## src/rtl/limb_add_stream.sv

```systemverilog
// Streaming multi-limb adder: least-significant limb first, carry chained in a register.
// Optional build macro LIMB_ADD_SUB_EN adds an in_sub port for packet-wide subtraction.
module limb_add_stream #(
  parameter int W         = 32,
  parameter int MAX_LIMBS = 16,
  parameter int CW        = 5
) (
  input  logic         clk,
  input  logic         rst,
  input  logic         in_valid,
  output logic         in_ready,
  input  logic [W-1:0] in_a,
  input  logic [W-1:0] in_b,
  input  logic         in_first,
  input  logic         in_last,
`ifdef LIMB_ADD_SUB_EN
  input  logic         in_sub,
`endif
  output logic         out_valid,
  input  logic         out_ready,
  output logic [W-1:0] out_s,
  output logic         out_last,
  output logic         out_cout,
  output logic         out_ovf,
  output logic         err
);

  typedef enum logic {IDLE, ACTIVE} state_t;

  // Limb add: {carry, sum} of two W-bit limbs plus carry-in.
  function automatic logic [W:0] add_limb(input logic [W-1:0] a, input logic [W-1:0] b,
                                          input logic cin);
    return {1'b0, a} + {1'b0, b} + {{W{1'b0}}, cin};
  endfunction

  // Two's-complement overflow of the final limb, judged from the sign bits.
  function automatic logic ovf_flag(input logic signed [W-1:0] a, input logic signed [W-1:0] b,
                                    input logic signed [W-1:0] s);
    return (a[W-1] == b[W-1]) && (s[W-1] != a[W-1]);
  endfunction

  state_t        state;
  logic          carry;
  logic [CW-1:0] cnt;
`ifdef LIMB_ADD_SUB_EN
  logic          sub_lat;
`endif

  logic          vld_p1;
  logic [W-1:0]  s_p1;
  logic          last_p1;
  logic          cout_p1;
  logic          ovf_p1;
  logic          err_p1;

  logic          accept;
  logic          emit;
  logic          drop;
  logic          proto_err;
  logic          forced;
  logic          last_eff;
  logic          sub_beat;
  logic          cin;
  logic [W-1:0]  b_eff;
  logic [W:0]    sum;
  logic [CW-1:0] cnt_nxt;

  assign in_ready = !vld_p1 || out_ready;
  assign accept   = in_valid && in_ready;

  always_comb begin
    emit      = 1'b0;
    drop      = 1'b0;
    proto_err = 1'b0;
    cin       = 1'b0;
    cnt_nxt   = cnt;
`ifdef LIMB_ADD_SUB_EN
    sub_beat  = in_first ? in_sub : sub_lat;
`else
    sub_beat  = 1'b0;
`endif
    if (in_first) begin
      // A first beat always starts a packet; inside an open packet it also flags the abandonment.
      emit      = 1'b1;
      cin       = sub_beat;
      cnt_nxt   = CW'(1);
      proto_err = (state == ACTIVE);
    end else if (state == ACTIVE) begin
      emit    = 1'b1;
      cin     = carry;
      cnt_nxt = cnt + CW'(1);
    end else begin
      drop = 1'b1;
    end
    b_eff    = sub_beat ? ~in_b : in_b;
    sum      = add_limb(in_a, b_eff, cin);
    forced   = emit && !in_last && (cnt_nxt == CW'(MAX_LIMBS));
    last_eff = in_last || forced;
  end

  // Stage p0 -> p1: accepted beat lands in the output register
  always_ff @(posedge clk) begin
    if (rst) begin
      state   <= IDLE;
      carry   <= 1'b0;
      cnt     <= '0;
`ifdef LIMB_ADD_SUB_EN
      sub_lat <= 1'b0;
`endif
      vld_p1  <= 1'b0;
      s_p1    <= '0;
      last_p1 <= 1'b0;
      cout_p1 <= 1'b0;
      ovf_p1  <= 1'b0;
      err_p1  <= 1'b0;
    end else begin
      err_p1 <= accept && (drop || proto_err || forced);
      if (accept && emit) begin
        state   <= last_eff ? IDLE : ACTIVE;
        carry   <= sum[W];
        cnt     <= cnt_nxt;
`ifdef LIMB_ADD_SUB_EN
        sub_lat <= sub_beat;
`endif
        vld_p1  <= 1'b1;
        s_p1    <= sum[W-1:0];
        last_p1 <= last_eff;
        cout_p1 <= last_eff && sum[W];
        ovf_p1  <= last_eff && ovf_flag(in_a, b_eff, sum[W-1:0]);
      end else if (out_ready) begin
        vld_p1 <= 1'b0;
      end
    end
  end

  assign out_valid = vld_p1;
  assign out_s     = s_p1;
  assign out_last  = last_p1;
  assign out_cout  = cout_p1;
  assign out_ovf   = ovf_p1;
  assign err       = err_p1;

endmodule

```

## config.mk

```make
export PLATFORM = ihp-sg13g2
export DESIGN_NAME = limb_add_stream
export DESIGN_NICKNAME = d
export VERILOG_FILES = /design/src/rtl/limb_add_stream.sv
export SDC_FILE = /design/constraint.sdc
export NUM_CORES = 1
export LEC_CHECK = 0
export BUFFER_PORTS_ARGS = -buffer_cell sg13g2_buf_2
export CORE_MARGIN = 18
export CORE_UTILIZATION = 40
export CTS_CLUSTER_SIZE = 7
export DETAILED_ROUTE_END_ITERATION = 6
export HOLD_SLACK_MARGIN = 0.1
export SLEW_MARGIN = 20
export SYNTH_ARGS = -nofsm -noshare
export SYNTH_HDL_FRONTEND = slang
export SYNTH_SLANG_ARGS = --single-unit
```

## constraint.sdc

```tcl
create_clock -name clk -period 2.85 [get_ports clk]
set_input_delay 0.1425 -clock clk [delete_from_list [all_inputs] [get_ports clk]]
set_output_delay 0.1425 -clock clk [all_outputs]
set_load 0.03 [all_outputs]
```

## ihp-sg13g2_excerpts/config.mk

```make
# From ihp-sg13g2/config.mk (excerpt)
# A value set with ?= is a default, which the design's own settings replace.
export DONT_USE_CELLS += \
sg13g2_lgcp_1 \
sg13g2_sighold \
sg13g2_slgcp_1 \
sg13g2_dfrbp_2
export IO_PLACER_V ?= Metal2
export IO_PLACER_H ?= Metal3
export MIN_ROUTING_LAYER    ?= Metal2
export MAX_ROUTING_LAYER    ?= Metal5
```

## ihp-sg13g2_excerpts/tech.lef

```lef
# From ihp-sg13g2/lef/sg13g2_tech.lef (excerpt)
LAYER Metal2
  TYPE ROUTING ;
  DIRECTION VERTICAL ;
  PITCH 0.48 ;
  WIDTH 0.20 ;
END Metal2
LAYER Metal3
  TYPE ROUTING ;
  DIRECTION HORIZONTAL ;
  PITCH 0.42 ;
  WIDTH 0.20 ;
END Metal3
LAYER Metal4
  TYPE ROUTING ;
  DIRECTION VERTICAL ;
  PITCH 0.48 ;
  WIDTH 0.20 ;
END Metal4
LAYER Metal5
  TYPE ROUTING ;
  DIRECTION HORIZONTAL ;
  PITCH 0.42 ;
  WIDTH 0.20 ;
END Metal5
# From ihp-sg13g2/lef/sg13g2_stdcell.lef (excerpt)
SITE CoreSite
  CLASS CORE ;
  SIZE 0.48 BY 3.78 ;
END CoreSite
```

## ihp-sg13g2_excerpts/setRC.tcl

```tcl
# From ihp-sg13g2/setRC.tcl (excerpt)
# kohm/um and pF/um, for estimates until the routed wires are extracted.
set_layer_rc -layer Metal2 -resistance 2.53519E-03 -capacitance 1.69121E-04
set_layer_rc -layer Metal3 -resistance 1.54329E-03 -capacitance 1.82832E-04
set_layer_rc -layer Metal4 -resistance 6.31424E-04 -capacitance 1.66454E-04
set_layer_rc -layer Metal5 -resistance 6.84051E-04 -capacitance 8.57431E-05
set_wire_rc -signal -resistance 2.07259E-03 -capacitance 1.73072E-04
set_wire_rc -clock -resistance 2.48603E-03 -capacitance 1.44812E-04
```

## ihp-sg13g2_excerpts/cells.lib

```liberty
/* An excerpt, not the whole library; the values are those that the flow read. Cells: for some kinds
   of gate, the type with the most total area after synthesis (run 1). Some cells of the worst setup
   path after synthesis (run 1) are included. Some of that path's arcs have their delay table, in
   full. Of an arc's conditions, only those that set its delay on the path are kept. Further tables
   are examples, with their first few index points only. Other cells, attributes and tables are
   omitted. */
/* ihp-sg13g2/lib/sg13g2_stdcell_typ_1p20V_25C.lib */
library (sg13g2_stdcell_typ_1p20V_25C) {
  delay_model : table_lookup;
  capacitive_load_unit (1,pf);
  leakage_power_unit : "1pW";
  time_unit : "1ns";
  voltage_unit : "1V";
  nom_temperature : 25;
  nom_voltage : 1.2;
  operating_conditions (sg13g2_stdcell_typ_1p20V_25C) {
    process : 1;
    temperature : 25;
    voltage : 1.2;
  }
  power_lut_template (POWER_7x7ds1) {
    variable_1 : input_transition_time;
    variable_2 : total_output_net_capacitance;
  }
  lu_table_template (TIMING_DELAY_7x7ds1) {
    variable_1 : input_net_transition;
    variable_2 : total_output_net_capacitance;
  }
  power_lut_template (passive_POWER_7x1ds1) {
    variable_1 : input_transition_time;
  }
  cell (sg13g2_a21oi_1) {
    area : 9.072;
    cell_leakage_power : 114.477;
    pin (Y) {
      direction : "output";
      function : "!((A1*A2)+B1)";
      max_capacitance : 0.3;
    }
    pin (A1) {
      direction : "input";
      capacitance : 0.00301392;
    }
    pin (A2) {
      direction : "input";
      capacitance : 0.00304949;
    }
    pin (B1) {
      direction : "input";
      capacitance : 0.00287829;
    }
  }
  cell (sg13g2_a22oi_1) {
    area : 10.8486;
    pin (Y) {
      direction : "output";
      function : "!((A1*A2)+(B1*B2))";
      max_capacitance : 0.3;
      timing () {
        related_pin : "B1";
        timing_sense : negative_unate;
        timing_type : combinational;
        when : "(A1 * !A2)";
        cell_fall (TIMING_DELAY_7x7ds1) {
          index_1 ("0.0186, 0.0966, 0.174, 0.3294, 0.6408, 1.263, 2.5074");
          index_2 ("0.001, 0.0234, 0.039, 0.0648, 0.108, 0.18, 0.3");
          values ( \
            "0.0392895, 0.132523, 0.196442, 0.30198, 0.478713, 0.772767, 1.26256", \
            "0.0650739, 0.169775, 0.234439, 0.340291, 0.517098, 0.811561, 1.30114", \
            "0.0807496, 0.201356, 0.269038, 0.376183, 0.553323, 0.847641, 1.33809", \
            "0.101953, 0.253105, 0.329126, 0.443632, 0.624518, 0.919581, 1.40981", \
            "0.129183, 0.333669, 0.427206, 0.559187, 0.756708, 1.06264, 1.55541", \
            "0.164868, 0.452975, 0.575339, 0.742205, 0.976654, 1.3183, 1.8381", \
            "0.213162, 0.613124, 0.787726, 1.0131, 1.31454, 1.73101, 2.32556" \
          );
        }
      }
    }
    pin (A1) {
      direction : "input";
      capacitance : 0.00310361;
    }
    pin (A2) {
      direction : "input";
      capacitance : 0.00309569;
    }
    pin (B1) {
      direction : "input";
      capacitance : 0.00303787;
    }
    pin (B2) {
      direction : "input";
      capacitance : 0.00301539;
    }
  }
  cell (sg13g2_dfrbpq_1) {
    area : 48.9888;
    cell_leakage_power : 510.516;
    pin (Q) {
      direction : "output";
      function : "IQ";
      max_capacitance : 0.3;
    }
    pin (CLK) {
      direction : "input";
      capacitance : 0.00276968;
      internal_power () {
        rise_power (passive_POWER_7x1ds1) {
          index_1 ("0.0186, 0.0966");
          values ( \
            "0.0110468, 0.0106605" \
          );
        }
      }
    }
    pin (D) {
      direction : "input";
      capacitance : 0.00141962;
    }
    pin (RESET_B) {
      direction : "input";
      capacitance : 0.00508666;
    }
    ff (IQ,IQN) {
      clear : "RESET_B'";
      clocked_on : "CLK";
      next_state : "D";
    }
  }
  cell (sg13g2_nand2_1) {
    area : 7.2576;
    cell_leakage_power : 81.2456;
    pin (Y) {
      direction : "output";
      function : "!(A*B)";
      max_capacitance : 0.3;
    }
    pin (A) {
      direction : "input";
      capacitance : 0.00288593;
    }
    pin (B) {
      direction : "input";
      capacitance : 0.00297812;
    }
  }
  cell (sg13g2_o21ai_1) {
    area : 9.072;
    cell_leakage_power : 126.64;
    pin (Y) {
      direction : "output";
      function : "!((A1+A2)*B1)";
      max_capacitance : 0.3;
      timing () {
        related_pin : "A2";
        timing_sense : negative_unate;
        timing_type : combinational;
        cell_rise (TIMING_DELAY_7x7ds1) {
          index_1 ("0.0186, 0.0966, 0.174, 0.3294, 0.6408, 1.263, 2.5074");
          index_2 ("0.001, 0.0234, 0.039, 0.0648, 0.108, 0.18, 0.3");
          values ( \
            "0.0584838, 0.216364, 0.323736, 0.501108, 0.797254, 1.29094, 2.11355", \
            "0.0878974, 0.251992, 0.359716, 0.537206, 0.834034, 1.32767, 2.1505", \
            "0.108542, 0.286795, 0.394957, 0.572486, 0.869307, 1.3633, 2.186", \
            "0.138326, 0.351492, 0.466028, 0.646014, 0.942668, 1.43697, 2.25916", \
            "0.182284, 0.454787, 0.590403, 0.787454, 1.09313, 1.58775, 2.4096", \
            "0.246029, 0.602823, 0.773941, 1.01491, 1.36082, 1.8818, 2.7062", \
            "0.341258, 0.812032, 1.03885, 1.34698, 1.78162, 2.39048, 3.28783" \
          );
        }
      }
    }
    pin (A1) {
      direction : "input";
      capacitance : 0.00337155;
    }
    pin (A2) {
      direction : "input";
      capacitance : 0.0033406;
    }
    pin (B1) {
      direction : "input";
      capacitance : 0.00320963;
    }
  }
  cell (sg13g2_xnor2_1) {
    area : 14.5152;
    cell_leakage_power : 194.767;
    pin (Y) {
      direction : "output";
      function : "!(A^B)";
      max_capacitance : 0.3;
      internal_power () {
        related_pin : "B";
        rise_power (POWER_7x7ds1) {
          index_1 ("0.0186, 0.0966, 0.174");
          index_2 ("0.001, 0.0234, 0.039");
          values ( \
            "0.00795466, 0.0079216, 0.00774113", \
            "0.00761747, 0.00777512, 0.00773681", \
            "0.00762305, 0.00778906, 0.00773407" \
          );
        }
      }
    }
    pin (A) {
      direction : "input";
      capacitance : 0.00562179;
    }
    pin (B) {
      direction : "input";
      capacitance : 0.00508831;
    }
  }
}
```

# [Cells and area after synthesis (run 1), for the excerpt's cell types]
[synth_cell_usage] cell="dfrbpq_1" n=44 area_um2=2155.5
[synth_cell_usage] cell="xnor2_1" n=43 area_um2=624.2
[synth_cell_usage] cell="a21oi_1" n=55 area_um2=499.0
[synth_cell_usage] cell="nand2_1" n=65 area_um2=471.7
[synth_cell_usage] cell="o21ai_1" n=44 area_um2=399.2
[synth_cell_usage] cell="a22oi_1" n=7 area_um2=75.9
[synth_cell_usage] cell="other types (22)" n=235 area_um2=2224.5
[synth_cell_usage] cell="total" n=493 area_um2=6449.9

# [Slew, load and delay along the worst setup path after synthesis (run 1)]
# No wires, ideal clock.
[synth_launch] path_type="input to register" port_arrival_ns=0.1425
[synth_path_arcs] cell="buf_8" pins="A -> X" edges="fall -> fall" input_slew_ns=0.0000 fanout=7 load_cap_pF=0.0203 cell_delay_ns=0.0610
[synth_path_arcs] cell="nand3b_1" pins="A_N -> Y" edges="fall -> fall" input_slew_ns=0.0226 fanout=4 load_cap_pF=0.0140 cell_delay_ns=0.1578
[synth_path_arcs] cell="or3_1" pins="A -> X" edges="fall -> fall" input_slew_ns=0.1434 fanout=1 load_cap_pF=0.0031 cell_delay_ns=0.1786
[synth_path_arcs] cell="o21ai_1" pins="B1 -> Y" edges="fall -> rise" input_slew_ns=0.0355 fanout=1 load_cap_pF=0.0087 cell_delay_ns=0.0595
[synth_path_arcs] cell="buf_8" pins="A -> X" edges="rise -> rise" input_slew_ns=0.1231 fanout=6 load_cap_pF=0.0208 cell_delay_ns=0.1100
[synth_path_arcs] cell="a221oi_1" pins="B2 -> Y" edges="rise -> fall" input_slew_ns=0.0288 fanout=3 load_cap_pF=0.0089 cell_delay_ns=0.0877
[synth_path_arcs] cell="o21ai_1" pins="A1 -> Y" edges="fall -> rise" input_slew_ns=0.1081 fanout=3 load_cap_pF=0.0092 cell_delay_ns=0.1573
[synth_path_arcs] cell="a22oi_1" pins="B1 -> Y" edges="rise -> fall" input_slew_ns=0.1339 fanout=2 load_cap_pF=0.0060 cell_delay_ns=0.0977
[synth_path_arcs] cell="o21ai_1" pins="A2 -> Y" edges="fall -> rise" input_slew_ns=0.0752 fanout=3 load_cap_pF=0.0082 cell_delay_ns=0.1322
[synth_path_arcs] cell="a221oi_1" pins="A1 -> Y" edges="rise -> fall" input_slew_ns=0.1225 fanout=4 load_cap_pF=0.0127 cell_delay_ns=0.1532
[synth_path_arcs] cell="o21ai_1" pins="A1 -> Y" edges="fall -> rise" input_slew_ns=0.1311 fanout=3 load_cap_pF=0.0144 cell_delay_ns=0.2025
[synth_path_arcs] cell="a21oi_2" pins="A1 -> Y" edges="rise -> fall" input_slew_ns=0.1818 fanout=5 load_cap_pF=0.0152 cell_delay_ns=0.1232
[synth_path_arcs] cell="or3_1" pins="B -> X" edges="fall -> fall" input_slew_ns=0.0887 fanout=1 load_cap_pF=0.0027 cell_delay_ns=0.1593
[synth_path_arcs] cell="mux2_1" pins="A0 -> X" edges="fall -> fall" input_slew_ns=0.0340 fanout=1 load_cap_pF=0.0033 cell_delay_ns=0.1110
[synth_path_arcs] cell="o21ai_1" pins="A1 -> Y" edges="fall -> rise" input_slew_ns=0.0366 fanout=1 load_cap_pF=0.0014 cell_delay_ns=0.0763
[synth_capture] arrival_time_ns=2.0097 t_required_ns=2.7227 setup_slack_ns=0.7130

==> results of run 1 <==
-- critical path: stages (launching register included) --
cell	delay (ns)
sg13g2_dfrbpq_1	0.23
sg13g2_nand3b_1	0.21
sg13g2_or3_1	0.19
sg13g2_o21ai_1	0.14
sg13g2_a221oi_1	0.21
sg13g2_o21ai_1	0.14
sg13g2_buf_2	0.12
sg13g2_a22oi_1	0.09
sg13g2_o21ai_1	0.19
sg13g2_a221oi_1	0.20
sg13g2_o21ai_1	0.23
sg13g2_a21oi_2	0.14
sg13g2_or3_1	0.17
sg13g2_mux2_1	0.12
sg13g2_o21ai_1	0.08
-- where the power goes --
part | switching, mW | total, mW | internal, mW
clock network | 0.146 | 0.266 | 0.120
logic | 0.230 | 0.386 | 0.156
registers | 0.0156 | 0.905 | 0.889
-- metrics by stage --
stage                     total power, mW  worst slack [ns]
final                                1.56             0.240
after global routing                 1.64          -0.00132
after CTS                            1.57             0.202
after detailed placement             1.30             0.207
after global placement               1.29             0.382
after floorplan                      1.17             0.713
-- layout make-up --
| type | count | area, µm² | area share [%] |
|---|---|---|---|
| Inverter | 25 | 136 | 1.75 |
| Tie cell | 44 | 319 | 4.10 |
| Multi-Input combinational cell | 394 | 3910 | 50.2 |
| Timing Repair Buffer | 125 | 1110 | 14.3 |
| Sequential cell | 44 | 2160 | 27.7 |
| Clock buffer | 9 | 131 | 1.68 |
| Clock inverter | 4 | 21.8 | 0.280 |
-- what timing repair did --
action / CTS / global route
endpoints found under the hold margin: 5 / 0
endpoints found under the setup margin: 0 / 2
hold buffers: 1 / 0
setup buffers: 0 / 1
-- path summary, 6_finish.rpt --
check,start,endpoint
worst max-delay path,state$_SDFFE_PP0P_,out_ovf$_SDFFE_PP0P_
worst min-delay path,in_valid,err$_SDFF_PP0_
worst max register to register,state$_SDFFE_PP0P_,out_ovf$_SDFFE_PP0P_
worst min register to register,out_s[29]$_SDFFE_PP0P_,out_s[29]$_SDFFE_PP0P_
-- per-layer routing --
metal	GRT usage, %	part of all wire [%]	vias to the layer above
Metal1	-	-	1960
Metal2	19.3	56	1599
Metal3	11.0	42	59
Metal4	0	2.1	0
Metal5	0	0	-
-- synth_stat cells --
library cell      n
sg13g2_or2_1      8
sg13g2_and2_1     9
sg13g2_mux2_1     3
sg13g2_nor4_1     4
sg13g2_nor3_1    27
sg13g2_a221oi_1   9
sg13g2_nand3b_1   2
sg13g2_nor2_1    52
sg13g2_or3_1      6
sg13g2_buf_8      2
sg13g2_nor2b_1    3
sg13g2_inv_1     25
sg13g2_a22oi_1    7
sg13g2_nand4_1    3
sg13g2_dfrbpq_1  44
sg13g2_xor2_1    18
sg13g2_a21oi_2    2
sg13g2_buf_1     27
sg13g2_xnor2_1   43
sg13g2_nand2_1   65
sg13g2_nand2b_1   5
sg13g2_and3_1     4
sg13g2_a21o_1    13
sg13g2_tiehi      1
sg13g2_nand3_1   10
sg13g2_o21ai_1   44
sg13g2_a21oi_1   55
sg13g2_and4_1     2
-- kinds of logic (layout without fill, tap and decap cells) --
kind of cell | count (synthesis) | count (layout) | synth area share (%)
and+or+nand+nor | 200 | 200 | 25.9
other | 1 | 44 | 0.113
muxes | 3 | 3 | 0.844
AOI/OAI and AO/OA | 130 | 130 | 20.1
xor gates and xnor gates | 61 | 61 | 13.7
DFF | 44 | 44 | 33.4
buffers and inverters | 54 | 163 | 5.88
-- registers in the layout (all words and copies together) (netlist names) --
signal	flops
err	1
carry	1
cnt	5
out_last	1
out_cout	1
out_ovf	1
state	1
out_valid	1
out_s	32
-- layout by cell type (no fill, tap or decap) --
cell type and n:
sg13g2_a21o_1 13, sg13g2_a21oi_1 55, sg13g2_a21oi_2 2, sg13g2_a221oi_1 9, sg13g2_a22oi_1 7, sg13g2_and2_1 9, sg13g2_and3_1 4, sg13g2_and4_1 2
sg13g2_buf_1 16, sg13g2_buf_2 108, sg13g2_buf_4 9, sg13g2_dfrbpq_1 44, sg13g2_dlygate4sd3_1 1, sg13g2_inv_1 29, sg13g2_mux2_1 3, sg13g2_nand2_1 65
sg13g2_nand2b_1 5, sg13g2_nand3_1 10, sg13g2_nand3b_1 2, sg13g2_nand4_1 3, sg13g2_nor2_1 52, sg13g2_nor2b_1 3, sg13g2_nor3_1 27, sg13g2_nor4_1 4
sg13g2_o21ai_1 44, sg13g2_or2_1 8, sg13g2_or3_1 6, sg13g2_tiehi 44, sg13g2_xnor2_1 43, sg13g2_xor2_1 18
==> metrics.json, run 1 <==
{
  "wire_length_of_the_first_global_routing_pass_um": 22600,
  "tritoncts": "done",
  "stdcell_count": 645,
  "reg2regPathDepth": 14,
  "detailed_place_hpwl_um": 11900,
  "worst-endpoint-arrival_ns": 2.72,
  "avgViaCountPerCell": 5.61,
  "worstPathRequired_ns": 2.96,
  "synth_area_per_cell_um2": 13.1,
  "clock-skew-final_ns": 0.00714,
  "finalWorstPathRequiredPeriod_ns": 2.61,
  "die_width_um": 163,
  "area.growth.synth_to_final_pct": 20.7,
  "timing.final.setup_violations": 0,
  "drc": 0,
  "grt.total_usage_pct": 7.34,
  "num_tap_cells": 0,
  "cts-htree-levels": 3,
  "globalRouteOverflowTotal": 0,
  "tritoncts_num_sinks": 44,
  "cts.root.buffer_cell": "sg13g2_buf_4",
  "cts_made_buffers": 9,
  "gp_routability_congestion": 0.533,
  "report.final.hold_viol_count": 0,
  "wl_metal3_um": 5980,
  "synth_top_area_share_pct": 33.4,
  "worstPathMaxFanout": 6,
  "wl_um": 14200,
  "place_area_um2": 7610,
  "floorplan.initialDensity_pct": 40.8,
  "cp-start-kind": "flip-flop",
  "critPathCaptureType": "flip-flop",
  "initial_antenna_violation_count": 0,
  "route.layer.metal2.wl_um": 7870,
  "clkTransAtPathRegs_ns": 0.05,
  "worstSkewPairLatency_ns": 0.23,
  "proportion_of_layout_cells_with_a_drive_suffix_above_1_pct": 18.4,
  "antenna_violating_nets_post_route": 0,
  "ctsLongestPathBuffers": 2,
  "cellLeakagePower_nw": 531,
  "worst_hold_slack_ns": 0.129,
  "ctsResizeCount": 0,
  "insertedDiodeCount": 0,
  "initialDrtViolationCount": 242,
  "yosys_register_bits": 44,
  "die_area_um2": 26600,
  "cells_after_synthesis": 493,
  "min_path_cells": 3,
  "dr_total_vias": 3618,
  "powerDensity_nw_per_um2": 200,
  "worst-slew-pin-transition_ns": 0.411,
  "fillCellCount": 974,
  "max_cap_check_violation_count": 0,
  "placement_rows": 33,
  "final_cell_area_um2": 7780,
  "num-nets-final": 713,
  "drt-pass1-iter-count": 4,
  "synth_warnings": 1,
  "io_buffer_count": 107,
  "timing.slew.headroom_pct": 83.6,
  "largest_net_degree_at_the_start_of_global_routing": 9,
  "critPathKind": "reg2reg",
  "result_of_the_run": "completed",
  "ys_top_cells_by_area": "sg13g2_dfrbpq_1 33%, sg13g2_xnor2_1 9.7%, sg13g2_a21oi_1 7.7%",
  "die_y_um": 163,
  "synth.largest_area_cell": "sg13g2_dfrbpq_1",
  "synth_sequential_area_ratio_pct": 33.4,
  "setup_total_negative_slack_ns": 0,
  "cell_area_synth_um2": 6450,
  "reg2reg_setup_slack_ns": 0.24,
  "metal4_wirelength_um": 302,
  "count_of_unique_library_cells_instantiated_by_yosys": 28,
  "first_global_vias": 3672,
  "max_freq_mhz": 383,
  "slew_viol_final": 0,
  "ir_worst_vdd_v": 0.00317,
  "timing.final.crit_share_pct": 91.6,
  "dpl.cell_count": 630,
  "layout.core_utilization_pct": 49.2,
  "drv_fanout": 0,
  "hp-class": "in2reg",
  "floorplan.io_pins": 108,
  "detail_route.wl_per_cell_um": 21.9,
  "core_um2": 15800
}
(Power assumes the default switching activity.)
==> inputs of run 2 (changes only) <==
Settings changed: BUFFER_PORTS_ARGS -buffer_cell sg13g2_buf_2 to -buffer_cell sg13g2_buf_4, CTS_CLUSTER_SIZE 7 to 6, HOLD_SLACK_MARGIN 0.1 to 0.15.
==> metrics.json, run 2 (synthesis gave the netlist of run 1 again) <==
{
  "result_of_the_run": "completed",
  "floorplan.io_pins": 108,
  "place_area_um2": 8190,
  "initialDrtViolationCount": 230,
  "critPathCaptureType": "flip-flop",
  "clkTransAtPathRegs_ns": 0.06,
  "max_cap_check_violation_count": 0,
  "wire_length_of_the_first_global_routing_pass_um": 23000,
  "critical_path.slowest_cell": "sg13g2_dlygate4sd3_1",
  "cts.root.buffer_cell": "sg13g2_buf_4",
  "placement_rows": 33,
  "wl_metal3_um": 5990,
  "powerDensity_nw_per_um2": 190,
  "cts-htree-levels": 3,
  "power.share.sequential_pct": 56.5,
  "drt-pass1-iter-count": 4,
  "die_width_um": 163,
  "crit_chain": "dlygate4sd3_1 -> buf_4 -> nand3b_1 -> or3_1 -> o21ai_1 -> a221oi_1 -> o21ai_1 -> buf_2 -> a22oi_1 -> o21ai_1 -> a221oi_1 -> o21ai_1 -> a21oi_2 -> or3_1 -> mux2_1 -> o21ai_1",
  "hp-class": "in2reg",
  "cellLeakagePower_nw": 506,
  "critPathMaxStageDelay_ns": 0.36,
  "dr_total_vias": 3626,
  "min_path_cells": 3,
  "detail_route.wl_per_cell_um": 21.8,
  "worstSkewPairLatency_ns": 0.24,
  "r2r-start": "state$_SDFFE_PP0P_",
  "worstPathRequired_ns": 2.96,
  "worst-slew-pin-transition_ns": 0.335,
  "mostFrequentLayoutCells": "116 x sg13g2_buf_4, 65 x sg13g2_nand2_1, 55 x sg13g2_a21oi_1, 52 x sg13g2_nor2_1",
  "proportion_of_layout_cells_with_a_drive_suffix_above_1_pct": 18.3,
  "timing.final.crit_share_pct": 92.9,
  "avgViaCountPerCell": 5.58,
  "cts_made_buffers": 9,
  "path_buf_inv": 3,
  "initial_antenna_violation_count": 0,
  "seq_area_um2": 2160,
  "wl_um": 14200,
  "ctsLongestPathBuffers": 2,
  "worst-endpoint-arrival_ns": 2.76,
  "final_common_cell": "sg13g2_buf_4",
  "total_switching_power_uw": 397,
  "cp-start-kind": "input pin",
  "grt.total_usage_pct": 7.46,
  "timing.slew.headroom_pct": 86.6,
  "clock-skew-final_ns": 0.0114,
  "tritoncts_num_sinks": 44,
  "p_int_mw": 1.21,
  "globalRouteOverflowTotal": 0,
  "largest_net_degree_at_the_start_of_global_routing": 9,
  "switching_share_pct": 24.7,
  "metal4_wirelength_um": 265,
  "io_buffer_count": 107,
  "detailed_place_hpwl_um": 11900,
  "insertedDiodeCount": 0,
  "reg2regPathDepth": 14,
  "worst_hold_startpoint": "in_b[31]",
  "setup_total_negative_slack_ns": 0,
  "antenna_violating_nets_post_route": 0,
  "report.final.hold_viol_count": 0,
  "critical_path.most_common_cell": "sg13g2_o21ai_1",
  "floorplan.initialDensity_pct": 40.8,
  "area.growth.synth_to_final_pct": 30.8,
  "num_tap_cells": 0,
  "largest_reg_flops": 32,
  "critPathKind": "in2reg",
  "route.layer.metal2.wl_um": 7930,
  "max_freq_mhz": 378,
  "slew_viol_final": 0,
  "tritoncts": "done",
  "ir_worst_vdd_v": 0.00426,
  "worstPathMaxFanout": 7,
  "cp_top_family": "compound AO/OA/AOI/OAI gates",
  "final_cell_area_um2": 8440,
  "first_global_vias": 3693,
  "fillCellCount": 932,
  "drv_fanout": 0,
  "core_um2": 15800,
  "multi_input_area_um2": 3910,
  "r2r-end": "out_ovf$_SDFFE_PP0P_",
  "drc": 0,
  "die_y_um": 163,
  "die_area_um2": 26600,
  "power.share.clock_pct": 16.8,
  "power_frac_comb_pct": 26.7,
  "num-nets-final": 718,
  "gp_routability_congestion": 0.523,
  "reg2reg_setup_slack_ns": 0.33,
  "hold_end": "out_cout$_SDFFE_PP0P_",
  "finalWorstPathRequiredPeriod_ns": 2.65,
  "timing.final.setup_violations": 0
}
[run 2: what timing repair did]
item,CTS,global route
hold buffers,5,0
endpoints found under the hold margin,4,0
resized for setup,0,0
endpoints found under the setup margin,0,3
setup buffers,0,2
[run 2: layout make-up]
class | count | area share [%]
clock buffers | 9 | 1.55
clock inverters | 4 | 0.258
inverters | 25 | 1.61
multi-input cells | 394 | 46.3
flip-flops and latches | 44 | 25.5
tie cells | 44 | 3.78
repair buffers | 130 | 20.9
[run 2: routing by layer]
| layer | global-route usage [%] | share of wire (%) | vias up |
|---|---|---|---|
| Metal5 | 0 | 0 | - |
| Metal4 | 0.0514 | 1.9 | 0 |
| Metal2 | 19.5 | 56 | 1589 |
| Metal3 | 11.2 | 42 | 63 |
| Metal1 | - | - | 1974 |
[run 2: how the worst max path moves through the flow]
stage                     startpoint               endpoint  cells after the start
after floorplan             in_first   out_ovf$_SDFFE_PP0P_                     15
after global placement      in_first   out_ovf$_SDFFE_PP0P_                     14
after detailed placement    in_first   out_ovf$_SDFFE_PP0P_                     14
after CTS                   in_first   out_ovf$_SDFFE_PP0P_                     15
after global routing        in_first  out_cout$_SDFFE_PP0P_                     16
final                       in_first   out_ovf$_SDFFE_PP0P_                     16
[run 2: power by group through the flow]
stage	registers, mW	clock network [mW]	logic (mW)
after global placement	0.917	0	0.417
after detailed placement	0.918	0	0.423
final	0.906	0.270	0.428
after global routing	0.908	0.309	0.476
after floorplan	0.950	0	0.224
after CTS	0.906	0.281	0.429
[run 2: metrics by stage]
step	total power, mW	utilization [%]	instances	setup WS, ns	hold WS [ns]
after detailed placement	1.34	51.8	630	0.314	0.292
after floorplan	1.17	-	536	0.713	0.279
final	1.60	53.4	650	0.202	0.176
after global placement	1.33	51.8	630	0.381	0.287
after CTS	1.62	53.3	648	0.176	0.165
after global routing	1.69	53.4	650	-0.0290	0.172
[run 2: worst register-to-register path, stage by stage (launching register included)]
cell	delay [ns]
sg13g2_dfrbpq_1	0.24
sg13g2_nand3b_1	0.22
sg13g2_or3_1	0.20
sg13g2_o21ai_1	0.13
sg13g2_a221oi_1	0.20
sg13g2_o21ai_1	0.13
sg13g2_buf_2	0.11
sg13g2_a22oi_1	0.08
sg13g2_o21ai_1	0.18
sg13g2_a221oi_1	0.20
sg13g2_o21ai_1	0.23
sg13g2_a21oi_2	0.15
sg13g2_or3_1	0.17
sg13g2_mux2_1	0.11
sg13g2_o21ai_1	0.08
==> inputs of run 3 (changes only) <==
Settings changed: CELL_PAD_IN_SITES_DETAIL_PLACEMENT set to 0, CELL_PAD_IN_SITES_GLOBAL_PLACEMENT set to 2, CORE_UTILIZATION 40 to 33, PLACE_DENSITY_LB_ADDON set to 0.1.
==> metrics.json, run 3 (synthesis gave the netlist of run 1 again) <==
{
  "dpl.cell_count": 631,
  "area.growth.synth_to_final_pct": 30.9,
  "ir_worst_vdd_v": 0.00366,
  "critPathCaptureType": "flip-flop",
  "worstSkewPairLatency_ns": 0.18,
  "timing.slew.headroom_pct": 86.6,
  "worst-endpoint-arrival_ns": 2.59,
  "hp-class": "in2reg",
  "antenna_violating_nets_post_route": 0,
  "die_y_um": 176,
  "tritoncts_num_sinks": 44,
  "place_area_um2": 8200,
  "power.share.clock_pct": 23.5,
  "power_frac_comb_pct": 24.3,
  "placement_rows": 36,
  "rsz_0062_raised_after_global_routing": "false",
  "slew_viol_final": 0,
  "die_area_um2": 30900,
  "timing.final.crit_share_pct": 89.1,
  "wire_length_of_the_first_global_routing_pass_um": 24000,
  "floorplan.io_pins": 108,
  "cp_top_family": "compound AO/OA/AOI/OAI gates",
  "worstPathRequired_ns": 2.90,
  "floorplan.initialDensity_pct": 34.1,
  "powerDensity_nw_per_um2": 207,
  "switching_share_pct": 24.2,
  "worstPathMaxFanout": 6,
  "dpl_worst_slack_ns": 0.272,
  "setup_total_negative_slack_ns": 0,
  "drt-pass1-iter-count": 4,
  "num_tap_cells": 0,
  "largest_reg_flops": 32,
  "core_um2": 18900,
  "num-nets-final": 713,
  "avgViaCountPerCell": 5.42,
  "stdcell_count": 645,
  "cts_made_buffers": 9,
  "report.final.hold_viol_count": 0,
  "worst-slew-pin-transition_ns": 0.335,
  "critPathKind": "reg2reg",
  "critical_path.slowest_cell": "sg13g2_dfrbpq_1",
  "dr_total_vias": 3498,
  "drc": 0,
  "power.share.sequential_pct": 52.2,
  "cts-htree-levels": 3,
  "wl_um": 15100,
  "proportion_of_layout_cells_with_a_drive_suffix_above_1_pct": 18.3,
  "mostFrequentLayoutCells": "107 x sg13g2_buf_4, 65 x sg13g2_nand2_1, 55 x sg13g2_a21oi_1, 52 x sg13g2_nor2_1",
  "total_switching_power_uw": 423,
  "max_freq_mhz": 394,
  "max_cap_check_violation_count": 0,
  "clock-skew-final_ns": 0.00299,
  "final_common_cell": "sg13g2_buf_4",
  "drv_fanout": 0,
  "path_buf_inv": 0,
  "cts.root.buffer_cell": "sg13g2_buf_8",
  "detailed_place_hpwl_um": 12800,
  "cellLeakagePower_nw": 702,
  "timing.final.setup_violations": 0,
  "cp-start-kind": "flip-flop",
  "post-layout-total-power_mw": 1.75,
  "setup_slack_ns": 0.310,
  "clkTransAtPathRegs_ns": 0.03,
  "io_buffer_count": 107,
  "critPathMaxStageDelay_ns": 0.23,
  "first_global_vias": 3780,
  "detail_route.wl_per_cell_um": 23.4,
  "crit_chain": "nand3b_1 -> or3_1 -> o21ai_1 -> a221oi_1 -> o21ai_1 -> a22oi_1 -> o21ai_1 -> a221oi_1 -> o21ai_1 -> a21oi_2 -> or3_1 -> mux2_1 -> o21ai_1",
  "tritoncts": "done",
  "globalRouteOverflowTotal": 0,
  "initial_antenna_violation_count": 0,
  "p_int_mw": 1.32,
  "result_of_the_run": "completed",
  "die_width_um": 176,
  "ctsLongestPathBuffers": 2,
  "largest_net_degree_at_the_start_of_global_routing": 9,
  "critical_path.most_common_cell": "sg13g2_o21ai_1",
  "gp_routability_congestion": 0.504,
  "insertedDiodeCount": 0,
  "initialDrtViolationCount": 87,
  "final_cell_area_um2": 8450,
  "finalWorstPathRequiredPeriod_ns": 2.54,
  "grt.total_usage_pct": 6.79
}
==> run 3: cell count changes in the layout (fill, tap and decap cells not counted) <==
cell / delta
sg13g2_buf_4: -9
sg13g2_buf_8: +9
sg13g2_dlygate4sd3_1: -4
sg13g2_buf_2: -1
==> run 3: layer usage <==
metal / GRT usage (%) / wire, µm
Metal4: 0.0147 / 94
Metal5: 0 / 0
Metal2: 16.3 / 8040
Metal3: 11.4 / 6960
==> run 3: timing repair <==
| action | 4_1_cts | 5_1_grt |
|---|---|---|
| endpoints found under the hold margin | 3 | 0 |
| hold buffers | 1 | 0 |
| gates resized for setup | 0 | 0 |
| setup buffers | 0 | 0 |
==> run 3: through the flow <==
step	utilization [%]	hold slack (ns)
6_report	44.6	0.194
5_1_grt	44.6	0.196
4_1_cts	44.6	0.185
3_5_place_dp	43.3	0.290
3_3_place_gp	43.3	0.286
2_1_floorplan	-	0.279
==> run 3: path summary, 6_finish.rpt <==
path / start / end / slack [ns] / cells after the start
worst max register to register: state$_SDFFE_PP0P_ / out_ovf$_SDFFE_PP0P_ / 0.31 / 13
worst max-delay path: state$_SDFFE_PP0P_ / out_ovf$_SDFFE_PP0P_ / 0.31 / 13
worst min-delay path: in_valid / err$_SDFF_PP0_ / 0.19 / 3
worst min register to register: out_s[4]$_SDFFE_PP0P_ / out_s[4]$_SDFFE_PP0P_ / 0.29 / 2
==> run 3: worst min-delay path, stage by stage <==
cell and delay [ns]:
sg13g2_buf_4 0.06, sg13g2_nand2_1 0.07, sg13g2_nor4_1 0.06
==> run 3: cell type report <==
cell class                 count  area, µm²
fill                        1192      10500
sequential                    44       2160
inverter                      25        136
timing repair buffer         125       1690
clock buffer                   9        212
tie                           44        319
clock inverter                 4       21.8
multi-input combinational    394       3910
==> run 3: power by group through the flow <==
stage | registers (mW) | clock network [mW] | logic (mW)
global placement | 0.919 | 0 | 0.424
global route | 0.914 | 0.449 | 0.473
floorplan | 0.950 | 0 | 0.224
detailed placement | 0.919 | 0 | 0.427
CTS | 0.912 | 0.423 | 0.429
finish | 0.911 | 0.411 | 0.424
